Note: the PDK is modified. The flow below ran on ASAP7 with modified .lib files, in which the cells' delays, pin capacitances and power were randomly rescaled. The results are therefore not those of the original ASAP7. The other PDK files (.lef, .gds, wire RC) are unchanged.

[config.mk]
export PLATFORM = asap7
export DESIGN_NAME = obf_key_mux_bank_flat
export DESIGN_NICKNAME = d
export VERILOG_FILES = /design/src/rtl/obf_key_mux_bank_pkg.sv /design/src/rtl/obf_key_mux_bank_if.sv /design/src/rtl/obf_key_mux_bank_cell.sv /design/src/rtl/obf_key_mux_bank.sv /design/src/flat_wrapper.sv
export SDC_FILE = /design/constraint.sdc
export NUM_CORES = 1
export LEC_CHECK = 0
export ABC_AREA = 1
export BC_NLDM_LIB_FILES = /design/modified/asap7sc7p5t_AO_RVT_FF_nldm_211120.lib /design/modified/asap7sc7p5t_INVBUF_RVT_FF_nldm_220122.lib /design/modified/asap7sc7p5t_OA_RVT_FF_nldm_211120.lib /design/modified/asap7sc7p5t_SIMPLE_RVT_FF_nldm_211120.lib /design/modified/asap7sc7p5t_SEQ_RVT_FF_nldm_220123.lib
export BUFFER_PORTS_ARGS = -buffer_cell BUFx2_ASAP7_75t_R
export CORE_MARGIN = 1.5
export CORE_UTILIZATION = 40
export CORNER = BC
export CTS_CLUSTER_DIAMETER = 10
export CTS_CLUSTER_SIZE = 40
export DETAILED_ROUTE_END_ITERATION = 16
export PLACE_DENSITY = 0.61
export REMOVE_ABC_BUFFERS = 1
export SYNTH_ARGS = -nofsm -noshare
export SYNTH_HDL_FRONTEND = slang
export SYNTH_SLANG_ARGS = --single-unit
[constraint.sdc]
# times in ps, capacitances in fF
create_clock -name clk -period 190 [get_ports clk]
set_clock_uncertainty 15 [all_clocks]
set_input_delay 19 -clock clk [delete_from_list [all_inputs] [get_ports clk]]
set_output_delay 19 -clock clk [all_outputs]
set_load 0.5 [all_outputs]
[src/rtl/obf_key_mux_bank_pkg.sv]
// rtl/obf_key_mux_bank_pkg.sv - shared types and helpers for the obfuscation key-mux bank
package obf_pkg;

    typedef enum logic [1:0] {
        PASS = 2'b00,
        INV  = 2'b01,
        ONE  = 2'b10,
        ZERO = 2'b11
    } obf_sel_e;

    typedef enum logic [1:0] {
        IDLE   = 2'b00,
        LOAD   = 2'b01,
        COMMIT = 2'b10
    } obf_state_e;

    function automatic int key_bits(input int n);
        return 2 * n;
    endfunction

endpackage

[src/rtl/obf_key_mux_bank_if.sv]
// rtl/obf_key_mux_bank_if.sv - serial key port and obfuscated net bundle
interface obf_key_mux_bank_if #(
    parameter int NUM_GATES = 4
);
    logic                 key_bit;
    logic                 key_valid;
    logic                 key_ready;
    logic                 key_abort;
    logic [NUM_GATES-1:0] net_in;
    logic [NUM_GATES-1:0] net_out;
    logic                 keyed;
    logic                 key_lock;

    modport master (
        output key_bit, key_valid, key_abort, net_in,
        input  key_ready, net_out, keyed, key_lock
    );

    modport slave (
        input  key_bit, key_valid, key_abort, net_in,
        output key_ready, net_out, keyed, key_lock
    );
endinterface

[src/rtl/obf_key_mux_bank_cell.sv]
// rtl/obf_key_mux_bank_cell.sv - one camouflaged gate: 4:1 select of net, ~net, 1, 0
module obf_cell
    import obf_pkg::*;
(
    input  logic     net,
    input  obf_sel_e sel,
    output logic     out
);
    always_comb begin
        out = net;
        case (sel)
            PASS:    out = net;
            INV:     out = ~net;
            ONE:     out = 1'b1;
            ZERO:    out = 1'b0;
            default: out = net;
        endcase
    end
endmodule

[src/rtl/obf_key_mux_bank.sv]
// rtl/obf_key_mux_bank.sv - key-controlled gate bank with serial shadow load and atomic commit
module obf_key_mux_bank
    import obf_pkg::*;
#(
    parameter int NUM_GATES = 4,
    parameter int OUT_REG   = 0,
    parameter int RELOAD_EN = 0
) (
    input  logic              clk,
    input  logic              rst_n,
    obf_key_mux_bank_if.slave bus
);
    localparam int KEY_BITS = key_bits(NUM_GATES);
    localparam int CNT_W    = $clog2(KEY_BITS) + 1;

    obf_state_e          state, state_next;
    logic [CNT_W-1:0]    cnt, cnt_next;
    logic [KEY_BITS-1:0] shadow, shadow_next;
    logic [KEY_BITS-1:0] active_key;
    logic                keyed_q;
    logic                lock_q;
    logic                ready;
    logic                xfer;
    logic [NUM_GATES-1:0] cell_out;

    always_comb begin
        state_next  = state;
        cnt_next    = cnt;
        shadow_next = shadow;
        ready       = 1'b0;
        case (state)
            IDLE:    ready = !lock_q;
            LOAD:    ready = 1'b1;
            COMMIT:  ready = 1'b0;
            default: ready = 1'b0;
        endcase
        xfer = bus.key_valid && ready;

        // Abort outranks a coinciding transfer, including the final one.
        if (state == COMMIT) begin
            state_next = IDLE;
            cnt_next   = '0;
        end else if (bus.key_abort) begin
            state_next  = IDLE;
            cnt_next    = '0;
            shadow_next = '0;
        end else if (xfer) begin
            for (int b = 0; b < KEY_BITS; b++) begin
                if (cnt == CNT_W'(b)) begin
                    shadow_next[b] = bus.key_bit;
                end
            end
            if (cnt == CNT_W'(KEY_BITS - 1)) begin
                state_next = COMMIT;
                cnt_next   = '0;
            end else begin
                state_next = LOAD;
                cnt_next   = cnt + 1'b1;
            end
        end
    end

    always_ff @(posedge clk) begin
        if (!rst_n) begin
            state      <= IDLE;
            cnt        <= '0;
            shadow     <= '0;
            active_key <= '1;
            keyed_q    <= 1'b0;
            lock_q     <= 1'b0;
        end else begin
            state  <= state_next;
            cnt    <= cnt_next;
            shadow <= shadow_next;
            if (state == COMMIT) begin
                active_key <= shadow;
                keyed_q    <= 1'b1;
                lock_q     <= (RELOAD_EN == 0);
            end
        end
    end

    for (genvar i = 0; i < NUM_GATES; i++) begin : g_cell
        obf_cell u_cell (
            .net (bus.net_in[i]),
            .sel (obf_sel_e'(active_key[2*i+1 -: 2])),
            .out (cell_out[i])
        );
    end

    if (OUT_REG != 0) begin : g_out_reg
        logic [NUM_GATES-1:0] net_q;
        always_ff @(posedge clk) begin
            if (!rst_n) begin
                net_q <= '0;
            end else begin
                net_q <= cell_out;
            end
        end
        assign bus.net_out = net_q;
    end else begin : g_out_comb
        assign bus.net_out = cell_out;
    end

    assign bus.key_ready = ready;
    assign bus.keyed     = keyed_q;
    assign bus.key_lock  = lock_q;
endmodule

[src/flat_wrapper.sv]
// flat-port wrapper written by rule: the top's interface ports become plain ports
module obf_key_mux_bank_flat import obf_pkg::*;
#(
    parameter int NUM_GATES = 4,
    parameter int OUT_REG   = 0,
    parameter int RELOAD_EN = 0
)
  (clk, rst_n, bus_key_bit, bus_key_valid, bus_key_abort, bus_net_in, bus_key_ready, bus_net_out, bus_keyed, bus_key_lock);
  obf_key_mux_bank_if #(.NUM_GATES(NUM_GATES)) bus_i ();
  input  logic clk;
  input  logic rst_n;
  input wire logic [$bits(bus_i.key_bit)-1:0] bus_key_bit;
  input wire logic [$bits(bus_i.key_valid)-1:0] bus_key_valid;
  input wire logic [$bits(bus_i.key_abort)-1:0] bus_key_abort;
  input wire logic [$bits(bus_i.net_in)-1:0] bus_net_in;
  output wire logic [$bits(bus_i.key_ready)-1:0] bus_key_ready;
  output wire logic [$bits(bus_i.net_out)-1:0] bus_net_out;
  output wire logic [$bits(bus_i.keyed)-1:0] bus_keyed;
  output wire logic [$bits(bus_i.key_lock)-1:0] bus_key_lock;
  assign bus_i.key_bit = bus_key_bit;
  assign bus_i.key_valid = bus_key_valid;
  assign bus_i.key_abort = bus_key_abort;
  assign bus_i.net_in = bus_net_in;
  assign bus_key_ready = bus_i.key_ready;
  assign bus_net_out = bus_i.net_out;
  assign bus_keyed = bus_i.keyed;
  assign bus_key_lock = bus_i.key_lock;
  obf_key_mux_bank #(.NUM_GATES(NUM_GATES), .OUT_REG(OUT_REG), .RELOAD_EN(RELOAD_EN)) u_core (.clk(clk), .rst_n(rst_n), .bus(bus_i));
endmodule
[asap7_excerpts/config.mk]
# Excerpt of asap7/config.mk
# A value set with ?= is a default, which the design's own settings replace.
export DONT_USE_CELLS          = *x1p*_ASAP7* *xp*_ASAP7*
export DONT_USE_CELLS          += SDF* ICG*
export IO_PLACER_H             ?= M4
export IO_PLACER_V             ?= M5
export MIN_ROUTING_LAYER       ?= M2
export MIN_CLK_ROUTING_LAYER   ?= M4
export MAX_ROUTING_LAYER       ?= M7
[asap7_excerpts/tech.lef]
# Excerpt of asap7/lef/asap7_tech_1x_201209.lef
LAYER M1
  TYPE ROUTING ;
  DIRECTION VERTICAL ;
  PITCH 0.036 ;
  WIDTH 0.018 ;
END M1
LAYER M2
  TYPE ROUTING ;
  DIRECTION HORIZONTAL ;
  WIDTH 0.018 ;
  PITCH 0.045 0.036 ;
END M2
LAYER M3
  TYPE ROUTING ;
  DIRECTION VERTICAL ;
  PITCH 0.036 ;
  WIDTH 0.018 ;
END M3
LAYER M4
  TYPE ROUTING ;
  DIRECTION HORIZONTAL ;
  PITCH 0.048 ;
  WIDTH 0.024 ;
END M4
LAYER M5
  TYPE ROUTING ;
  DIRECTION VERTICAL ;
  PITCH 0.048 ;
  WIDTH 0.024 ;
END M5
LAYER M6
  TYPE ROUTING ;
  DIRECTION HORIZONTAL ;
  PITCH 0.064 ;
  WIDTH 0.032 ;
END M6
LAYER M7
  TYPE ROUTING ;
  DIRECTION VERTICAL ;
  PITCH 0.064 ;
  WIDTH 0.032 ;
  TYPE ROUTING ;
  DIRECTION VERTICAL ;
END M7
# Excerpt of asap7/lef/asap7sc7p5t_28_R_1x_220121a.lef
SITE asap7sc7p5t
  CLASS CORE ;
  SIZE 0.054 BY 0.270 ;
END asap7sc7p5t
[asap7_excerpts/setRC.tcl]
# Excerpt of asap7/setRC.tcl
# Resistance in kohm and capacitance in fF, per um of wire. Final timing uses extracted values instead.
set_layer_rc -layer M2 -resistance 4.62311E-02 -capacitance 1.84542E-01
set_layer_rc -layer M3 -resistance 3.63251E-02 -capacitance 1.53955E-01
set_layer_rc -layer M4 -resistance 2.03083E-02 -capacitance 1.89434E-01
set_layer_rc -layer M5 -resistance 1.93005E-02 -capacitance 1.71593E-01
set_layer_rc -layer M6 -resistance 1.18619E-02 -capacitance 1.76146E-01
set_layer_rc -layer M7 -resistance 1.25311E-02 -capacitance 1.47030E-01
set_wire_rc -signal -resistance 3.23151E-02 -capacitance 1.73323E-01
set_wire_rc -clock -resistance 5.13971E-02 -capacitance 1.44549E-01
[asap7_excerpts/modified/cells.lib]
/* Modified .lib (not the original ASAP7 values) */
/* Excerpt of the modified library that the flow read. It holds, for a selection of cell families,
   the type with the most total area after synthesis of the first run. Some cells of the worst setup
   path after synthesis of the first run are included. Some of that path's arcs have their delay
   table, with only the index points near the path's slews and loads. Further tables are examples,
   with their first few index points only. Units and nominal conditions, the same in each file, are
   given once. Other cells, attributes and tables are omitted. */
/* /design/modified/asap7sc7p5t_INVBUF_RVT_FF_nldm_220122.lib (modified) */
library (asap7sc7p5t_INVBUF_RVT_FF_nldm_211120) {
  delay_model : table_lookup;
  capacitive_load_unit (1,ff);
  leakage_power_unit : "1pW";
  time_unit : "1ps";
  voltage_unit : "1V";
  nom_voltage : 0.77;
  lu_table_template (delay_template_7x7_x1) {
    variable_1 : input_net_transition;
    variable_2 : total_output_net_capacitance;
  }
  cell (BUFx2_ASAP7_75t_R) {
    area : 0.0729;
    leakage_power () {
      value : 93.0671;
    }
    pin (Y) {
      direction : output;
      function : "A";
      max_capacitance : 92.16;
    }
    pin (A) {
      direction : input;
      capacitance : 0.54819;
    }
  }
  cell (BUFx6f_ASAP7_75t_R) {
    area : 0.1458;
    pin (Y) {
      direction : output;
      function : "A";
      max_capacitance : 184.32;
      timing () {
        related_pin : "A";
        timing_sense : positive_unate;
        timing_type : combinational;
        cell_fall (delay_template_7x7_x1) {
          index_1 ("10, 20, 40");
          index_2 ("11.52, 23.04");
          values ( \
            "20.0518, 25.5347", \
            "23.4983, 28.9782", \
            "28.7314, 34.3294" \
          );
        }
      }
    }
    pin (A) {
      direction : input;
      capacitance : 1.2665;
    }
  }
  cell (INVx1_ASAP7_75t_R) {
    area : 0.04374;
    leakage_power () {
      value : 29.3546;
    }
    pin (Y) {
      direction : output;
      function : "!A";
      max_capacitance : 46.08;
    }
    pin (A) {
      direction : input;
      capacitance : 0.656367;
    }
  }
  cell (INVx3_ASAP7_75t_R) {
    area : 0.0729;
    pin (Y) {
      direction : output;
      function : "!A";
      max_capacitance : 92.16;
      timing () {
        related_pin : "A";
        timing_sense : negative_unate;
        timing_type : combinational;
        cell_fall (delay_template_7x7_x1) {
          index_1 ("10, 20, 40, 80");
          index_2 ("1.44, 2.88");
          values ( \
            "8.25259, 10.9403", \
            "10.2392, 13.9206", \
            "12.7044, 17.5365", \
            "15.4833, 21.9296" \
          );
        }
      }
    }
    pin (A) {
      direction : input;
      capacitance : 1.88107;
    }
  }
}
/* /design/modified/asap7sc7p5t_OA_RVT_FF_nldm_211120.lib (modified) */
library (asap7sc7p5t_OA_RVT_FF_nldm_211120) {
  lu_table_template (delay_template_7x7_x1) {
    variable_1 : input_net_transition;
    variable_2 : total_output_net_capacitance;
  }
  power_lut_template (power_template_7x7_x1) {
    variable_1 : input_transition_time;
    variable_2 : total_output_net_capacitance;
  }
  cell (OA21x2_ASAP7_75t_R) {
    area : 0.10206;
    pin (Y) {
      direction : output;
      function : "(A1 * B) + (A2 * B)";
      max_capacitance : 92.16;
      timing () {
        related_pin : "A1";
        timing_sense : positive_unate;
        timing_type : combinational;
        cell_rise (delay_template_7x7_x1) {
          index_1 ("10, 20, 40");
          index_2 ("1.44, 2.88");
          values ( \
            "17.9448, 20.6007", \
            "20.8849, 23.5135", \
            "25.194, 27.8884" \
          );
        }
      }
    }
    pin (A1) {
      direction : input;
      capacitance : 0.60599;
    }
    pin (A2) {
      direction : input;
      capacitance : 0.63552;
    }
    pin (B) {
      direction : input;
      capacitance : 0.623595;
    }
  }
  cell (OAI21x1_ASAP7_75t_R) {
    area : 0.11664;
    leakage_power () {
      value : 72.3439;
    }
    pin (Y) {
      direction : output;
      function : "(!A1 * !A2) + (!B)";
      max_capacitance : 46.08;
      timing () {
        related_pin : "A2";
        timing_sense : negative_unate;
        timing_type : combinational;
        cell_fall (delay_template_7x7_x1) {
          index_1 ("20, 40, 80");
          index_2 ("0.72, 1.44");
          values ( \
            "8.70018, 10.5604", \
            "10.5751, 12.873", \
            "12.7714, 15.7227" \
          );
        }
      }
      internal_power () {
        related_pin : "B";
        when : "(!A1 * A2)";
        rise_power (power_template_7x7_x1) {
          index_1 ("5, 10");
          index_2 ("0.72, 1.44, 2.88");
          values ( \
            "0.668013, 0.68093, 0.698895", \
            "0.652538, 0.660332, 0.676801" \
          );
        }
      }
    }
    pin (A1) {
      direction : input;
      capacitance : 1.21443;
    }
    pin (A2) {
      direction : input;
      capacitance : 1.05734;
    }
    pin (B) {
      direction : input;
      capacitance : 1.35131;
    }
  }
}
/* /design/modified/asap7sc7p5t_SIMPLE_RVT_FF_nldm_211120.lib (modified) */
library (asap7sc7p5t_SIMPLE_RVT_FF_nldm_250407) {
  lu_table_template (delay_template_7x7) {
    variable_1 : input_net_transition;
    variable_2 : total_output_net_capacitance;
  }
  power_lut_template (power_template_7x7) {
    variable_1 : input_transition_time;
    variable_2 : total_output_net_capacitance;
  }
  cell (AND2x2_ASAP7_75t_R) {
    area : 0.08748;
    cell_leakage_power : 71.2838;
    leakage_power () {
      value : 71.2838;
    }
    pin (Y) {
      direction : output;
      function : "(A * B)";
      max_capacitance : 92.16;
      timing () {
        related_pin : "A";
        timing_sense : positive_unate;
        timing_type : combinational;
        cell_rise (delay_template_7x7) {
          index_1 ("5, 10, 20");
          index_2 ("1.44, 2.88");
          values ( \
            "16.8588, 19.7455", \
            "17.984, 20.868", \
            "19.9923, 22.8916" \
          );
        }
      }
    }
    pin (A) {
      direction : input;
      capacitance : 0.429801;
    }
    pin (B) {
      direction : input;
      capacitance : 0.438528;
    }
  }
  cell (NAND2x2_ASAP7_75t_R) {
    area : 0.1458;
    pin (Y) {
      direction : output;
      function : "(!A) + (!B)";
      max_capacitance : 92.16;
      timing () {
        related_pin : "B";
        timing_sense : negative_unate;
        timing_type : combinational;
        cell_rise (delay_template_7x7) {
          index_1 ("10, 20");
          index_2 ("2.88, 5.76");
          values ( \
            "10.2427, 14.3325", \
            "13.2241, 17.7664" \
          );
        }
      }
    }
    pin (A) {
      direction : input;
      capacitance : 2.14107;
    }
    pin (B) {
      direction : input;
      capacitance : 2.2662;
    }
  }
  cell (NAND3x1_ASAP7_75t_R) {
    area : 0.16038;
    cell_leakage_power : 109.163;
    leakage_power () {
      value : 109.163;
    }
    pin (Y) {
      direction : output;
      function : "(!A) + (!B) + (!C)";
      max_capacitance : 46.08;
    }
    pin (A) {
      direction : input;
      capacitance : 1.44909;
    }
    pin (B) {
      direction : input;
      capacitance : 1.4096;
    }
    pin (C) {
      direction : input;
      capacitance : 1.36008;
    }
  }
  cell (NOR2x2_ASAP7_75t_R) {
    area : 0.1458;
    cell_leakage_power : 95.4182;
    leakage_power () {
      value : 95.4182;
    }
    pin (Y) {
      direction : output;
      function : "(!A * !B)";
      max_capacitance : 92.16;
      timing () {
        related_pin : "A";
        timing_sense : negative_unate;
        timing_type : combinational;
        cell_fall (delay_template_7x7) {
          index_1 ("5, 10, 20");
          index_2 ("1.44, 2.88, 5.76");
          values ( \
            "11.1616, 14.0587, 19.6333", \
            "13.5991, 16.5258, 22.1328", \
            "17.2521, 20.9622, 27.1895" \
          );
        }
      }
      internal_power () {
        related_pin : "B";
        rise_power (power_template_7x7) {
          index_1 ("5, 10, 20");
          index_2 ("1.44, 2.88");
          values ( \
            "1.48234, 1.51523", \
            "1.44551, 1.477", \
            "1.44056, 1.45085" \
          );
        }
      }
    }
    pin (A) {
      direction : input;
      capacitance : 2.27697;
    }
    pin (B) {
      direction : input;
      capacitance : 2.40471;
    }
  }
  cell (OR2x2_ASAP7_75t_R) {
    area : 0.08748;
    cell_leakage_power : 71.5553;
    leakage_power () {
      value : 71.5553;
    }
    pin (Y) {
      direction : output;
      function : "(A) + (B)";
      max_capacitance : 92.16;
      timing () {
        related_pin : "A";
        timing_sense : positive_unate;
        timing_type : combinational;
        cell_rise (delay_template_7x7) {
          index_1 ("5, 10, 20");
          index_2 ("1.44, 2.88");
          values ( \
            "22.8539, 26.6224", \
            "25.351, 29.1098", \
            "30.0574, 33.816" \
          );
        }
      }
    }
    pin (A) {
      direction : input;
      capacitance : 0.510966;
    }
    pin (B) {
      direction : input;
      capacitance : 0.509117;
    }
  }
  cell (XOR2x2_ASAP7_75t_R) {
    area : 0.16038;
    cell_leakage_power : 156.143;
    leakage_power () {
      value : 156.143;
    }
    pin (Y) {
      direction : output;
      function : "(A * !B) + (!A * B)";
      max_capacitance : 92.16;
      timing () {
        related_pin : "A";
        timing_sense : non_unate;
        timing_type : combinational;
        cell_rise (delay_template_7x7) {
          index_1 ("5, 10");
          index_2 ("1.44, 2.88, 5.76");
          values ( \
            "41.0741, 45.671, 53.4963", \
            "43.6831, 48.2874, 56.1111" \
          );
        }
      }
    }
    pin (A) {
      direction : input;
      capacitance : 0.985868;
    }
    pin (B) {
      direction : input;
      capacitance : 1.07092;
    }
  }
}
/* /design/modified/asap7sc7p5t_SEQ_RVT_FF_nldm_220123.lib (modified) */
library (asap7sc7p5t_SEQ_RVT_FF_nldm_220123) {
  lu_table_template (delay_template_7x7) {
    variable_1 : input_net_transition;
    variable_2 : total_output_net_capacitance;
  }
  power_lut_template (passive_power_template_7x1) {
    variable_1 : input_transition_time;
  }
  cell (DFFHQNx1_ASAP7_75t_R) {
    area : 0.2916;
    leakage_power () {
      value : 78.363;
    }
    pin (QN) {
      direction : output;
      function : "IQN";
      max_capacitance : 46.08;
      timing () {
        related_pin : "CLK";
        timing_sense : non_unate;
        timing_type : rising_edge;
        cell_rise (delay_template_7x7) {
          index_1 ("5, 10, 20");
          index_2 ("2.88, 5.76");
          values ( \
            "42.1076, 51.133", \
            "43.6315, 52.6772", \
            "46.204, 55.2309" \
          );
        }
      }
    }
    pin (CLK) {
      direction : input;
      capacitance : 0.422828;
      internal_power () {
        when : "(!D * !QN)";
        fall_power (passive_power_template_7x1) {
          index_1 ("5, 10, 20");
          values ( \
            "0.664244, 0.658882, 0.65411" \
          );
        }
      }
    }
    pin (D) {
      direction : input;
      capacitance : 0.503293;
    }
    ff (IQN,IQNN) {
      clocked_on : "CLK";
      next_state : "!D";
    }
  }
}
(results with the modified .lib)
==> Word level (Yosys, flattened, before mapping) <==
Cells that the tools add are included.
{ "word_totals": {"word_cells": 83, "in_bits": 9, "ff_bits": 23, "output_inout_bits": 7} }
{ "op_classes": {"addsub": 1, "eq_ne": 21, "reduce_logical": 26, "n_bitwise": 6, "mux": 17} }
{ "op_table": {"columns": ["op", "n"], "rows": [
  ["3-bit AND reduction", 8],
  ["2-bit == test, second input constant", 9],
  ["2-bit nonzero test", 9],
  ["4-bit by 3-bit == test with 1-bit output, second input constant", 4],
  ["8-bit two-way mux", 2],
  ["1-bit one-hot mux with 4 select lines", 4],
  ["2-bit by 1-bit == test with 1-bit output, second input constant", 5],
  ["2-bit logical NOT", 5],
  ["4-bit by 2-bit == test with 1-bit output, second input constant", 2],
  ["1-bit two-way mux", 8],
  ["1-bit inverter", 6],
  ["4-bit by 1-bit adder with 4-bit output, second input constant", 1],
  ["4-bit by 1-bit == test with 1-bit output, second input constant", 1],
  ["4-bit logical NOT", 1],
  ["4-bit two-way mux", 1],
  ["3-bit OR reduction", 1],
  ["2-bit two-way mux", 1],
  ["1-bit one-hot mux with 2 select lines", 1],
  ["1-bit logical AND", 1],
  ["1-bit logical NOT", 1]
]} }

==> Longest topological paths before layout <==
Gate-level depths: netlist of the first run.
{ "depth": {"word_depth": 5, "depth_mapped": 7, "depth_no_buf": 6} }

==> By module <==
Synthesis of the first run repeated with hierarchy kept, for this count alone.
{ "hier_totals": {"cells_unflattened": 169, "hier_area_um2": 21.447} }
{ "by_module_without_submodules": {"columns": ["module", "cells_each", "area_each_um2", "seq_area_each_um2", "n_inst"], "rows": [
  ["obf_key_mux_bank", 145, 19.056, 6.707, 1],
  ["obf_cell", 6, 0.598, 0.000, 4]
]} }

==> Least setup slack after synthesis of the first run <==
No wires, ideal clock.
{ "synth_path": {"kind": "register to register", "start": "register u_core.state[0]", "end": "register u_core.shadow[0]", "n_path_buf": 1, "setup_ps": 11.3, "path_stages_with_launch": 8, "required_time_ps": 163.7, "synth_period_minus_slack_ps": 188.0, "arrival_ps": 161.6, "slack_ps": 2.0, "cell_sequence": "DFFHQNx1 > INVx3 > OAI21x1 > OAI21x1 > BUFx6f > NAND2x2 > OA21x2 > NOR2x2"} }
{ "synth_between": {"elab_chain_cells": 5, "word_cells_on_any_way": 8, "cone_classes": "eq/ne: 2; mux: 1; bitwise: 1; reduce/logical: 4"} }
{ "synth_rtl": {"columns": ["element", "line", "rtl"], "rows": [
  ["from (decl)", "obf_key_mux_bank.sv:16", "obf_state_e state, state_next;"],
  ["from (signal assigned)", "obf_key_mux_bank.sv:72", "state <= state_next;"],
  ["2-bit by 1-bit == test with 1-bit output / 2-bit logical NOT (equally long branches)", "obf_key_mux_bank.sv:31", "case (state)"],
  ["1-bit one-hot mux with 2 select lines", "obf_key_mux_bank.sv:31", null],
  ["1-bit logical AND", "obf_key_mux_bank.sv:37", "xfer = bus.key_valid && ready;"],
  ["2-bit nonzero test (no source line)", null, null],
  ["3-bit AND reduction (no source line) *", null, null],
  ["to (signal assigned)", "obf_key_mux_bank.sv:74", "shadow <= shadow_next;"],
  ["to (decl)", "obf_key_mux_bank.sv:18", "logic [KEY_BITS-1:0] shadow, shadow_next;"]
]} }
Mark *: on every way between the ends. The rest lies on a longest branch, timed or not.
A chain may end at the register's enable or synchronous reset.

==> Final worst setup path of the first run <==
{ "layout_path": {"start": "register u_core.active_key[7]", "end": "output bus_net_out[3]"} }
{ "layout_between": {"elab_chain_cells": 2, "word_cells_on_any_way": 5, "cone_classes": "eq/ne: 3; mux: 1; reduce/logical: 1"} }
{ "layout_rtl": {"columns": ["element", "line", "rtl"], "rows": [
  ["from (decl)", "obf_key_mux_bank.sv:19", "logic [KEY_BITS-1:0] active_key;"],
  ["from (signal assigned)", "obf_key_mux_bank.sv:76", "active_key <= shadow;"],
  ["2-bit == test, or another cell as far along", "obf_key_mux_bank_cell.sv:11", "case (sel)"],
  ["1-bit one-hot mux with 4 select lines *", "obf_key_mux_bank_cell.sv:11", null],
  ["to (decl)", "flat_wrapper.sv:17", "output wire logic [$bits(bus_i.net_out)-1:0] bus_net_out;"]
]} }
Marks and branches as above.

==> The excerpt's cells in the synthesized netlist of the first run <==
{ "synth_cells_by_type": {"columns": ["lib_cell", "n", "total_area_um2"], "rows": [
  ["DFFHQNx1", 23, 6.707],
  ["OAI21x1", 27, 3.149],
  ["OA21x2", 20, 2.041],
  ["NOR2x2", 9, 1.312],
  ["NAND3x1", 8, 1.283],
  ["INVx1", 18, 0.787],
  ["XOR2x2", 4, 0.642],
  ["AND2x2", 6, 0.525],
  ["BUFx2", 7, 0.510],
  ["NAND2x2", 2, 0.292],
  ["BUFx6f", 1, 0.146],
  ["OR2x2", 1, 0.087],
  ["INVx3", 1, 0.073],
  ["types not in the excerpt (7)", 24, 2.100],
  ["total", 151, 19.654]
]} }

==> Slew, load and delay along the worst setup path after synthesis of the first run <==
No wires, ideal clock.
{ "synth_launch": {"kind": "register to register", "launch_clk_at_ps": 0.0} }
{ "synth_path_arcs": {"columns": ["lib_cell", "arc", "edge_in_out", "input_slew_ps", "fanout", "output_load_fF", "cell_delay_ps", "out_arrival_ps"], "rows": [
  ["DFFHQNx1", "CLK->QN", "rise->rise", 0.0, 2, 4.02, 44.2, 44.2],
  ["INVx3", "A->Y", "rise->fall", 32.0, 2, 1.69, 12.5, 56.6],
  ["OAI21x1", "A2->Y", "fall->rise", 15.7, 3, 4.12, 19.7, 76.3],
  ["OAI21x1", "A2->Y", "rise->fall", 32.1, 1, 1.26, 11.4, 87.8],
  ["BUFx6f", "A->Y", "fall->fall", 14.4, 9, 13.86, 22.7, 110.5],
  ["NAND2x2", "B->Y", "fall->rise", 17.3, 8, 4.78, 15.3, 125.8],
  ["OA21x2", "A1->Y", "rise->rise", 26.1, 1, 2.20, 23.6, 149.4],
  ["NOR2x2", "A->Y", "rise->fall", 11.7, 1, 0.50, 12.2, 161.6]
]} }
{ "synth_path_end": {"arrival_ps": 161.6, "required_time_ps": 163.7, "slack_ps": 2.0} }

(results with the modified .lib)
==> impl_metrics.csv, run 1 <==
group,metric,value,unit
outcome,status,"finished, final reports clean",
grt,first_global_vias,1186,
hold_path,hold_class,"in2reg",
placement,place.gp.congestion,0.478,
pwr,ir_drop,3.17,mV
placement,hpwl,243,um
run,maxCapViolCount,0,
critical_path,critical_path_class,"reg2out",
detailed_routing,wirelength,287,um
yosys,synth.distinct_cells,20,
yosys,syn_inst,151,
floorplan,dieArea,100,um^2
detailed_routing,drt-wirelength-per-cell,1.30,um
cts,cts_tree,"built",
detailed_routing,dr_wl_m3,140,um
detailed_routing,postRouteAntennaNets,0,
critical_path,worstPathCellList,"AND2x2, XOR2x2, BUFx3",
critical_path,crit_buf_inv,1,
hold_path,worstHoldStart,"rst_n",
layout,final_nets,181,
sta,hold_viol_final,0,
pwr,p_total,0.000349,W
sta,setup_viol,0,
cts,cts_root_buffer,"BUFx2",
cts,clk_pin_slew,29,ps
sta,rsz0062_at_grt,"yes",
critical_path,r2r_end,"u_core.shadow[1]",
cts,clock-sinks,23,
critical_path,r2r_slack,2,ps
yosys,synth_area_leaders,"DFFHQNx1 (34%), OAI21x1 (16%), OA21x2 (10%)",
yosys,synth_top_area_cell,"DFFHQNx1",
yosys,syn_area,19.7,um^2
detailed_routing,wl_m4,12,um
critical_path,slowest_delay,40,ps
sta,worst_pin_slew,46.9,ps
floorplan,core_area,47.0,um^2
critical_path,cp.arrival,154,ps
grt,grt-ovfl-total,0,
placement,dp_cells,215,
yosys,yosysWarnings,1,
critical_path,crit_path_start_kind,"register",
sta,slew_headroom,0.853,
layout,syn_to_final_growth,16.8,%
cts,htreeDepth,1,
detailed_routing,routed_via_density,5.44,
detailed_routing,vias,1203,
layout,final_layout_size_suffix_gt1_frac,0.468,
yosys,avgSynthCellArea,0.130,um^2
grt,grt_first_pass_wirelength,504,um
floorplan,die_x,10.0,um
cts,numCtsBuffers,3,
critical_path,regToRegStartpoint,"u_core.state[0]",
yosys,ys_seq_area_frac,0.341,
layout,num_antenna_cells,0,
floorplan,start_util,0.418,
critical_path,crit_slowest_cell,"DFFHQNx1",
critical_path,end_kind,"output port",
cts,clockBufferDepth,2,
placement,io_buffer_count,15,
pwr,power_leakage,12.5,nW
floorplan,die_h,10.0,um
sta,post-route-period-util,0.991,
yosys,synth_top_area_frac,0.341,
floorplan,ioPinCount,16,
grt,grt_usage,0.0386,
layout,stdcell_count,221,
pwr,powerDensity,15200,mW/mm^2
detailed_routing,wl_m2,119,um
grt,grt_max_degree,14,
floorplan,fp-row-count,25,
critical_path,r2r_cells,7,
cts,clkLatencyLatePin,39,ps
critical_path,crit_path_max_fanout,2,
detailed_routing,drtPass1Iterations,2,
critical_path,required,156,ps
sta,drv_slew,0,
detailed_routing,first_iter_violations,6,
hold_path,hold_path_depth,3,
detailed_routing,route.detailed.drc,0,
hold_path,holdPathEnd,"u_core.bus.keyed",
layout,fillers,244,
yosys,ys_seq_elements,23,
critical_path,cp_top_family,"flip-flops",
sta,fmax,5310,MHz
sta,period_needed,188,ps
==> power breakdown <==
group          internal [W]  switching (W)  total (W)
registers          0.000171     0.00000434   0.000175
logic             0.0000330      0.0000353  0.0000683
clock network     0.0000553      0.0000502   0.000105
==> sequential cells by signal (all words and copies together) (netlist names) <==
| signal | cells |
|---|---|
| u_core.shadow | 8 |
| u_core.state | 2 |
| u_core.cnt | 4 |
| u_core.bus.keyed | 1 |
| u_core.active_key | 8 |
==> cell usage after synthesis (all sizes together) <==
master	instances
NAND2	12
DFFHQN	23
NAND3	8
OR2	1
AND2	6
OAI21	27
AND3	3
NOR2	12
OA21	20
BUF	11
INV	24
XOR2	4
==> final cells by class <==
| class | instances | area, um^2 | area share |
|---|---|---|---|
| Clock buffer | 4 | 0.423 | 0.0184 |
| Inverter | 24 | 1.15 | 0.0502 |
| Sequential cell | 23 | 6.71 | 0.292 |
| Timing Repair Buffer | 27 | 2.36 | 0.103 |
| Tap cell | 50 | 1.46 | 0.0635 |
| Multi-Input combinational cell | 93 | 10.8 | 0.473 |
==> cells in the final DEF (no fill, tap or decap), drive strengths merged, types with 3 or more instances in the layout <==
| master | netlist | routed |
|---|---|---|
| BUF | 11 | 31 |
| DFFHQN | 23 | 23 |
| NOR2 | 12 | 12 |
| NAND2 | 12 | 12 |
| AND3 | 3 | 3 |
| OA21 | 20 | 20 |
| OAI21 | 27 | 27 |
| NAND3 | 8 | 8 |
| AND2 | 6 | 6 |
| XOR2 | 4 | 4 |
| INV | 24 | 24 |
==> worst reg2reg max path, stage delays in order, from the launching register on <==
cell and delay [ps]:
DFFHQNx1 47, INVx3 12, OAI21x1 20, OAI21x1 18
BUFx6f 25, NAND3x1 14, OAI21x1 13, NOR2x2 13
==> stage by stage <==
step | instance area, um^2 | TNS [ps] | hold WS [ps] | util | setup slack (ps)
after floorplan | 18.7 | -231 | 4.52 | - | -18.2
after global placement | 22.3 | 0 | 19.7 | 0.474 | 9.47
after detailed placement | 22.3 | 0 | 19.9 | 0.474 | 7.09
after CTS | 22.9 | 0 | 7.42 | 0.487 | 0.132
after global routing | 22.9 | -28.3 | 8.03 | 0.488 | -4.44
final | 22.9 | 0 | 8.40 | 0.488 | 1.76
==> cell families after synthesis <==
family                    after synthesis  synth area share
buffers and inverters                  35             0.107
and+or+nand+nor                        42             0.255
DFF                                    23             0.341
xor gates and xnor gates                4            0.0326
AOI/OAI and AO/OA                      47             0.264
==> metal layers <==
layer / vias up / share of wire / track usage
M1: 515 / - / -
M2: 645 / 0.41 / 0.0817
M3: 29 / 0.49 / 0.0756
M4: 14 / 0.042 / 0.0105
M5: 0 / 0.052 / 0.0197
M6: 0 / 0 / 0
M7: - / 0 / 0
==> repair_timing <==
item,CTS,global route
pin swaps,3,1
hold buffers,1,0
hold endpoints to repair,9,0
setup endpoints to repair,3,10
resized for setup,1,3
setup buffers,1,0
==> how the worst max path moves through the flow <==
stage,depth (start not counted),to,startpoint
detailed placement,6,u_core.state[1],u_core.state[0]
CTS,3,bus_net_out[3],u_core.active_key[7]
global route,3,bus_net_out[3],u_core.active_key[7]
finish,3,bus_net_out[3],u_core.active_key[7]
floorplan,6,u_core.shadow[0],u_core.state[0]
global placement,6,u_core.state[1],u_core.state[0]
(Power assumes the default switching activity.)
==> run 2, diff against run 1 <==
Settings changed: BUFFER_PORTS_ARGS -buffer_cell BUFx2_ASAP7_75t_R to default, DONT_BUFFER_PORTS from default to 1, MAX_ROUTING_LAYER from default to M5, PLACE_DENSITY 0.61 to 0.58.
(results with the modified .lib)
==> run 2 against run 1 <==
  * The run now ends with hold timing unresolved
  * Clock power is 24% lower
  * Hold slack worse by 41 ps
  * Sequential share of layout area is 1.9 points higher
  * Combinational power is 10% lower
  * Flip-flop and latch count stayed put
  * First-iteration DRC count is 100% higher
  * Count of clock-buffer cells in the layout stayed put
  * Global-route usage is 1.1 points higher
  * Critical path depth is 4 higher
  * Routed wire length is 0.35% higher
  * Utilization is 2.9 points lower
  * Critical path type is now reg2reg
  * Critical endpoint is now u_core.shadow[1]
  * Highest routed layer unchanged
==> impl_metrics.csv, run 2 (same netlist as run 1, synthesis figures left out) <==
group,metric,value,unit
detailed_routing,first_iter_violations,12,
sta,slew_headroom,0.858,
layout,syn_to_final_growth,9.79,%
sta,drv_slew,0,
layout,reg.largest.list,"u_core.active_key x8, u_core.shadow x8, u_core.cnt x4",
sta,worst_pin_slew,45.3,ps
cts,htreeDepth,1,
critical_path,crit_path_start_kind,"register",
detailed_routing,drt-wirelength-per-cell,1.40,um
pwr,p_total,0.000316,W
floorplan,ioPinCount,16,
critical_path,end_kind,"register",
outcome,violations,"hold timing",
hold_path,hold_class,"in2reg",
critical_path,crit_path_max_fanout,8,
sta,timing.hold.ws,-33.0,ps
sta,fmax,5280,MHz
critical_path,slowest_delay,47,ps
critical_path,regToRegStartpoint,"u_core.state[0]",
placement,io_buffer_count,0,
run,maxCapViolCount,0,
pwr,powerDensity,14700,mW/mm^2
sta,fin_setup_tns,0,ps
detailed_routing,routed_via_density,5.54,
cts,clockBufferDepth,2,
detailed_routing,drtPass1Iterations,2,
floorplan,start_util,0.418,
layout,final_nets,166,
floorplan,die_h,10.0,um
critical_path,timing.critical_path.from,"u_core.state[0]",
critical_path,crit_slowest_cell,"DFFHQNx1",
grt,first_global_vias,1142,
pwr,ir_drop,2.72,mV
detailed_routing,wirelength,288,um
critical_path,cp.arrival,202,ps
critical_path,critical_path_class,"reg2reg",
sta,rsz0062_at_grt,"yes",
pwr,power_leakage,11.0,nW
grt,grt_first_pass_wirelength,501,um
sta,hold_viol_final,17,
layout,fillers,244,
grt,grt_max_degree,19,
detailed_routing,vias,1142,
layout,multi_input_comb_area,10.8,um^2
cts,clkLatencyLatePin,39,ps
floorplan,dieArea,100,um^2
detailed_routing,route.detailed.drc,0,
critical_path,critPathMostFrequentCell,"OAI21x1",
cts,cts_tree,"built",
placement,place.gp.congestion,0.491,
grt,grt_usage,0.0495,
cts,cts_resized,0,
cts,postCtsHoldBufs,3,
detailed_routing,postRouteAntennaNets,0,
sta,period_needed,189,ps
cts,clock-sinks,23,
layout,num_antenna_cells,0,
hold_path,worstHoldStart,"rst_n",
sta,setup_viol,0,
floorplan,core_area,47.0,um^2
grt,grt-ovfl-total,0,
layout,final_cell_mix,"OAI21x1 (27), DFFHQNx1 (23), OA21x2 (20)",
sta,post-route-period-util,0.997,
layout,mostFrequentLayoutCell,"OAI21x1",
layout,seqCellArea,6.71,um^2
cts,cts_root_buffer,"BUFx2",
placement,hpwl,230,um
floorplan,fp-row-count,25,
cts,numCtsBuffers,3,
floorplan,die_x,10.0,um
layout,final_layout_size_suffix_gt1_frac,0.417,
cts,clk_pin_slew,29,ps
outcome,status,"finished, violations left",
critical_path,required,203,ps
critical_path,worstPathCellList,"INVx3, OAI21x1, OAI21x1, BUFx6f, NAND3x1, OAI21x1, NOR2x2",
-- run 2: cell types whose count changed in the layout (fill, tap and decap cells not counted) --
cell / change
BUFx10: -1
BUFx3: -5
BUFx2: -8
BUFx6f: -1
-- run 2: per-stage QoR --
stage	utilization	setup slack, ps	cells	instance area [um^2]
after global placement	0.446	9.33	198	21.0
after detailed placement	0.446	5.47	198	21.0
after global routing	0.459	-5.51	206	21.6
final	0.459	0.609	206	21.6
after floorplan	-	-18.2	140	18.7
after CTS	0.457	1.39	205	21.5
-- run 2: power breakdown --
group,switching [W],internal [W]
clock network,0.0000494,0.0000304
registers,0.00000445,0.000171
logic,0.0000314,0.0000299
-- run 2: area by class of cell --
| class | count | share of cell area |
|---|---|---|
| Multi-Input combinational cell | 93 | 0.503 |
| Timing Repair Buffer | 12 | 0.0520 |
| Sequential cell | 23 | 0.311 |
| Inverter | 24 | 0.0534 |
| Tap cell | 50 | 0.0676 |
| Clock buffer | 4 | 0.0135 |
-- run 2: per-layer routing --
| metal | vias to the layer above | routed length, um | GRT usage |
|---|---|---|---|
| M2 | 619 | 116 | 0.0785 |
| M5 | 0 | 16 | 0.0181 |
| M3 | 23 | 138 | 0.0762 |
| M6 | 0 | 0 | - |
| M7 | - | 0 | - |
| M4 | 15 | 16 | 0.0126 |
| M1 | 485 | - | - |
-- run 2: final timing paths --
kind	end	depth (start not counted)	slack, ps
min	u_core.shadow[0]	2	-33
max	u_core.shadow[1]	7	0.6
min reg2reg	u_core.active_key[3]	1	21
max reg2reg	u_core.shadow[1]	7	0.6
-- run 2: what timing repair did --
item | in CTS | in global routing
setup endpoints to repair | 0 | 8
setup buffers | 0 | 1
endpoints found under the hold margin | 22 | 17
-- run 2: worst max-delay path, delay by kind of cell (launching register included) --
| kind | cells | cell delay (ps) |
|---|---|---|
| AND/OR/NAND/NOR | 2 | 26 |
| buffers and inverters | 2 | 37 |
| AO/OA/AOI/OAI | 3 | 51 |
| flip-flops | 1 | 47 |
==> run 3, diff against run 2 <==
Settings changed: CORE_ASPECT_RATIO from default to 0.8.
(results with the modified .lib)
==> run 3 against run 2 <==
  * The flow now finishes without violations
  * Sequential power barely moved
  * First-iteration DRC count shrank 25%
  * Highest routed layer unchanged
  * Register-to-register slack barely moved
  * Routed wire length up 2.1%
==> impl_metrics.csv, run 3 (same netlist as run 1, synthesis figures left out) <==
group,metric,value,unit
pwr,pwr-share-clk,0.303,
sta,setup_viol,0,
sta,fin_ws,1.84,ps
sta,timing.hold.ws,3.13,ps
placement,post-place-ws,6.50,ps
critical_path,crit_path_start_kind,"register",
placement,place.gp.congestion,0.507,
cts,clk_pin_slew,29,ps
layout,final_layout_size_suffix_gt1_frac,0.413,
placement,io_buffer_count,0,
cts,clock-sinks,23,
floorplan,dieArea,100,um^2
grt,grt-ovfl-total,0,
floorplan,die_x,10.8,um
detailed_routing,drt-wirelength-per-cell,1.48,um
detailed_routing,drtPass1Iterations,2,
outcome,status,"finished, final reports clean",
critical_path,cp.arrival,202,ps
sta,drv_slew,0,
pwr,p_sw,0.0000886,W
hold_path,hold_path_depth,3,
layout,num_antenna_cells,0,
placement,hpwl,238,um
cts,clkLatencyLatePin,39,ps
floorplan,fp-row-count,22,
detailed_routing,first_iter_violations,9,
critical_path,critical_path_class,"reg2reg",
critical_path,r2r_end,"u_core.shadow[5]",
floorplan,start_util,0.426,
pwr,intPower,0.000257,W
pwr,switching_share,0.257,
run,maxCapViolCount,0,
cts,numCtsBuffers,3,
cts,htreeDepth,1,
sta,worst_pin_slew,75.1,ps
critical_path,timing.critical_path.from,"u_core.state[0]",
critical_path,r2r_cells,7,
detailed_routing,wirelength,294,um
grt,grt_max_degree,19,
sta,period_needed,188,ps
detailed_routing,postRouteAntennaNets,0,
layout,final_cell_mix,"OAI21x1 (27), DFFHQNx1 (23), OA21x2 (20)",
critical_path,crit_slowest_cell,"DFFHQNx1",
floorplan,ioPinCount,16,
cts,cts_root_buffer,"BUFx2",
layout,mostFrequentLayoutCell,"OAI21x1",
floorplan,die_h,9.27,um
critical_path,slowest_delay,47,ps
pwr,powerDensity,16100,mW/mm^2
layout,stdcell_count,199,
critical_path,critPathMostFrequentCell,"OAI21x1",
pwr,power_leakage,11.2,nW
sta,rsz0062_at_grt,"yes",
detailed_routing,routed_via_density,5.77,
critical_path,required,204,ps
placement,dp_cells,193,
critical_path,crit_end,"u_core.shadow[5]",
pwr,seq_power_share,0.508,
floorplan,core_area,46.2,um^2
grt,first_global_vias,1120,
pwr,comb_power_share,0.189,
critical_path,end_kind,"register",
sta,fmax,5310,MHz
detailed_routing,vias,1149,
layout,final_nets,165,
critical_path,regToRegStartpoint,"u_core.state[0]",
cts,cts_resized,0,
cts,clockBufferDepth,2,
detailed_routing,route.detailed.drc,0,
critical_path,r2r_slack,2,ps
critical_path,worstPathCellList,"INVx3, OAI21x1, OAI21x1, BUFx6f, NAND3x1, OAI21x1, NOR2x2",
layout,reg.largest.list,"u_core.active_key x8, u_core.shadow x8, u_core.cnt x4",
grt,grt_usage,0.0505,
layout,syn_to_final_growth,9.27,%
sta,hold_viol_final,0,
hold_path,hold_class,"in2reg",
sta,post-route-period-util,0.990,
cts,cts_tree,"built",
sta,slew_headroom,0.765,
grt,grt_first_pass_wirelength,509,um
pwr,ir_drop,3.87,mV
critical_path,crit_path_max_fanout,6,
run 3: cell count changes in the layout (fill, tap and decap cells not counted), sizes merged:
cell	before	now
BUF	16	15
run 3: how the worst min path moves through the flow:
stage	from	slack (ps)	to
3_5_place_dp	rst_n	7	u_core.bus.keyed
4_1_cts	bus_key_bit	4	u_core.shadow[1]
3_3_place_gp	rst_n	9	u_core.bus.keyed
5_1_grt	bus_key_bit	4	u_core.shadow[1]
2_1_floorplan	rst_n	5	u_core.bus.keyed
6_report	bus_key_bit	3	u_core.shadow[1]
run 3: repair_timing:
| item | in CTS | in global routing |
|---|---|---|
| hold endpoints to repair | 23 | 0 |
| endpoints found under the setup margin | 0 | 7 |
| setup buffers | 0 | 1 |
| hold buffers | 1 | 0 |
run 3: power groups by stage:
stage | clock, W | combinational, W | sequential [W]
3_5_place_dp | 0 | 0.0000610 | 0.000182
2_1_floorplan | 0 | 0.0000538 | 0.000182
5_1_grt | 0.000112 | 0.0000682 | 0.000176
4_1_cts | 0.000107 | 0.0000651 | 0.000175
3_3_place_gp | 0 | 0.0000602 | 0.000182
6_report | 0.000105 | 0.0000652 | 0.000175
run 3: per-stage QoR:
step           cell area, um^2  total power [W]  TNS (ps)  utilization
2_1_floorplan             18.7         0.000236      -231            -
5_1_grt                   21.5         0.000355     -23.9        0.465
6_report                  21.5         0.000345         0        0.465
3_3_place_gp              20.9         0.000242         0        0.452
3_5_place_dp              20.9         0.000243         0        0.452
4_1_cts                   21.4         0.000348         0        0.463
run 3: metal layers:
metal  global-route usage  up-vias  wire length (um)
M7                      -        -                 0
M6                      -        0                 0
M5                 0.0160        0                17
M4                 0.0152       21                16
M3                 0.0752       35               143
M2                 0.0829      610               116
M1                      -      483                 -
run 3: area by class of cell:
type,count,area [um^2]
Multi-Input combinational cell,93,10.8
Tap cell,44,1.28
Timing Repair Buffer,11,1.06
Fill cell,219,24.7
Inverter,24,1.15
Clock buffer,4,0.423
Sequential cell,23,6.71
run 3: critical path, delay by kind of cell, from the launching register on:
family / cells / cell delay, ps
AOI/OAI and AO/OA: 3 / 52
DFF: 1 / 47
buffers and inverters: 2 / 36
and+or+nand+nor: 2 / 26
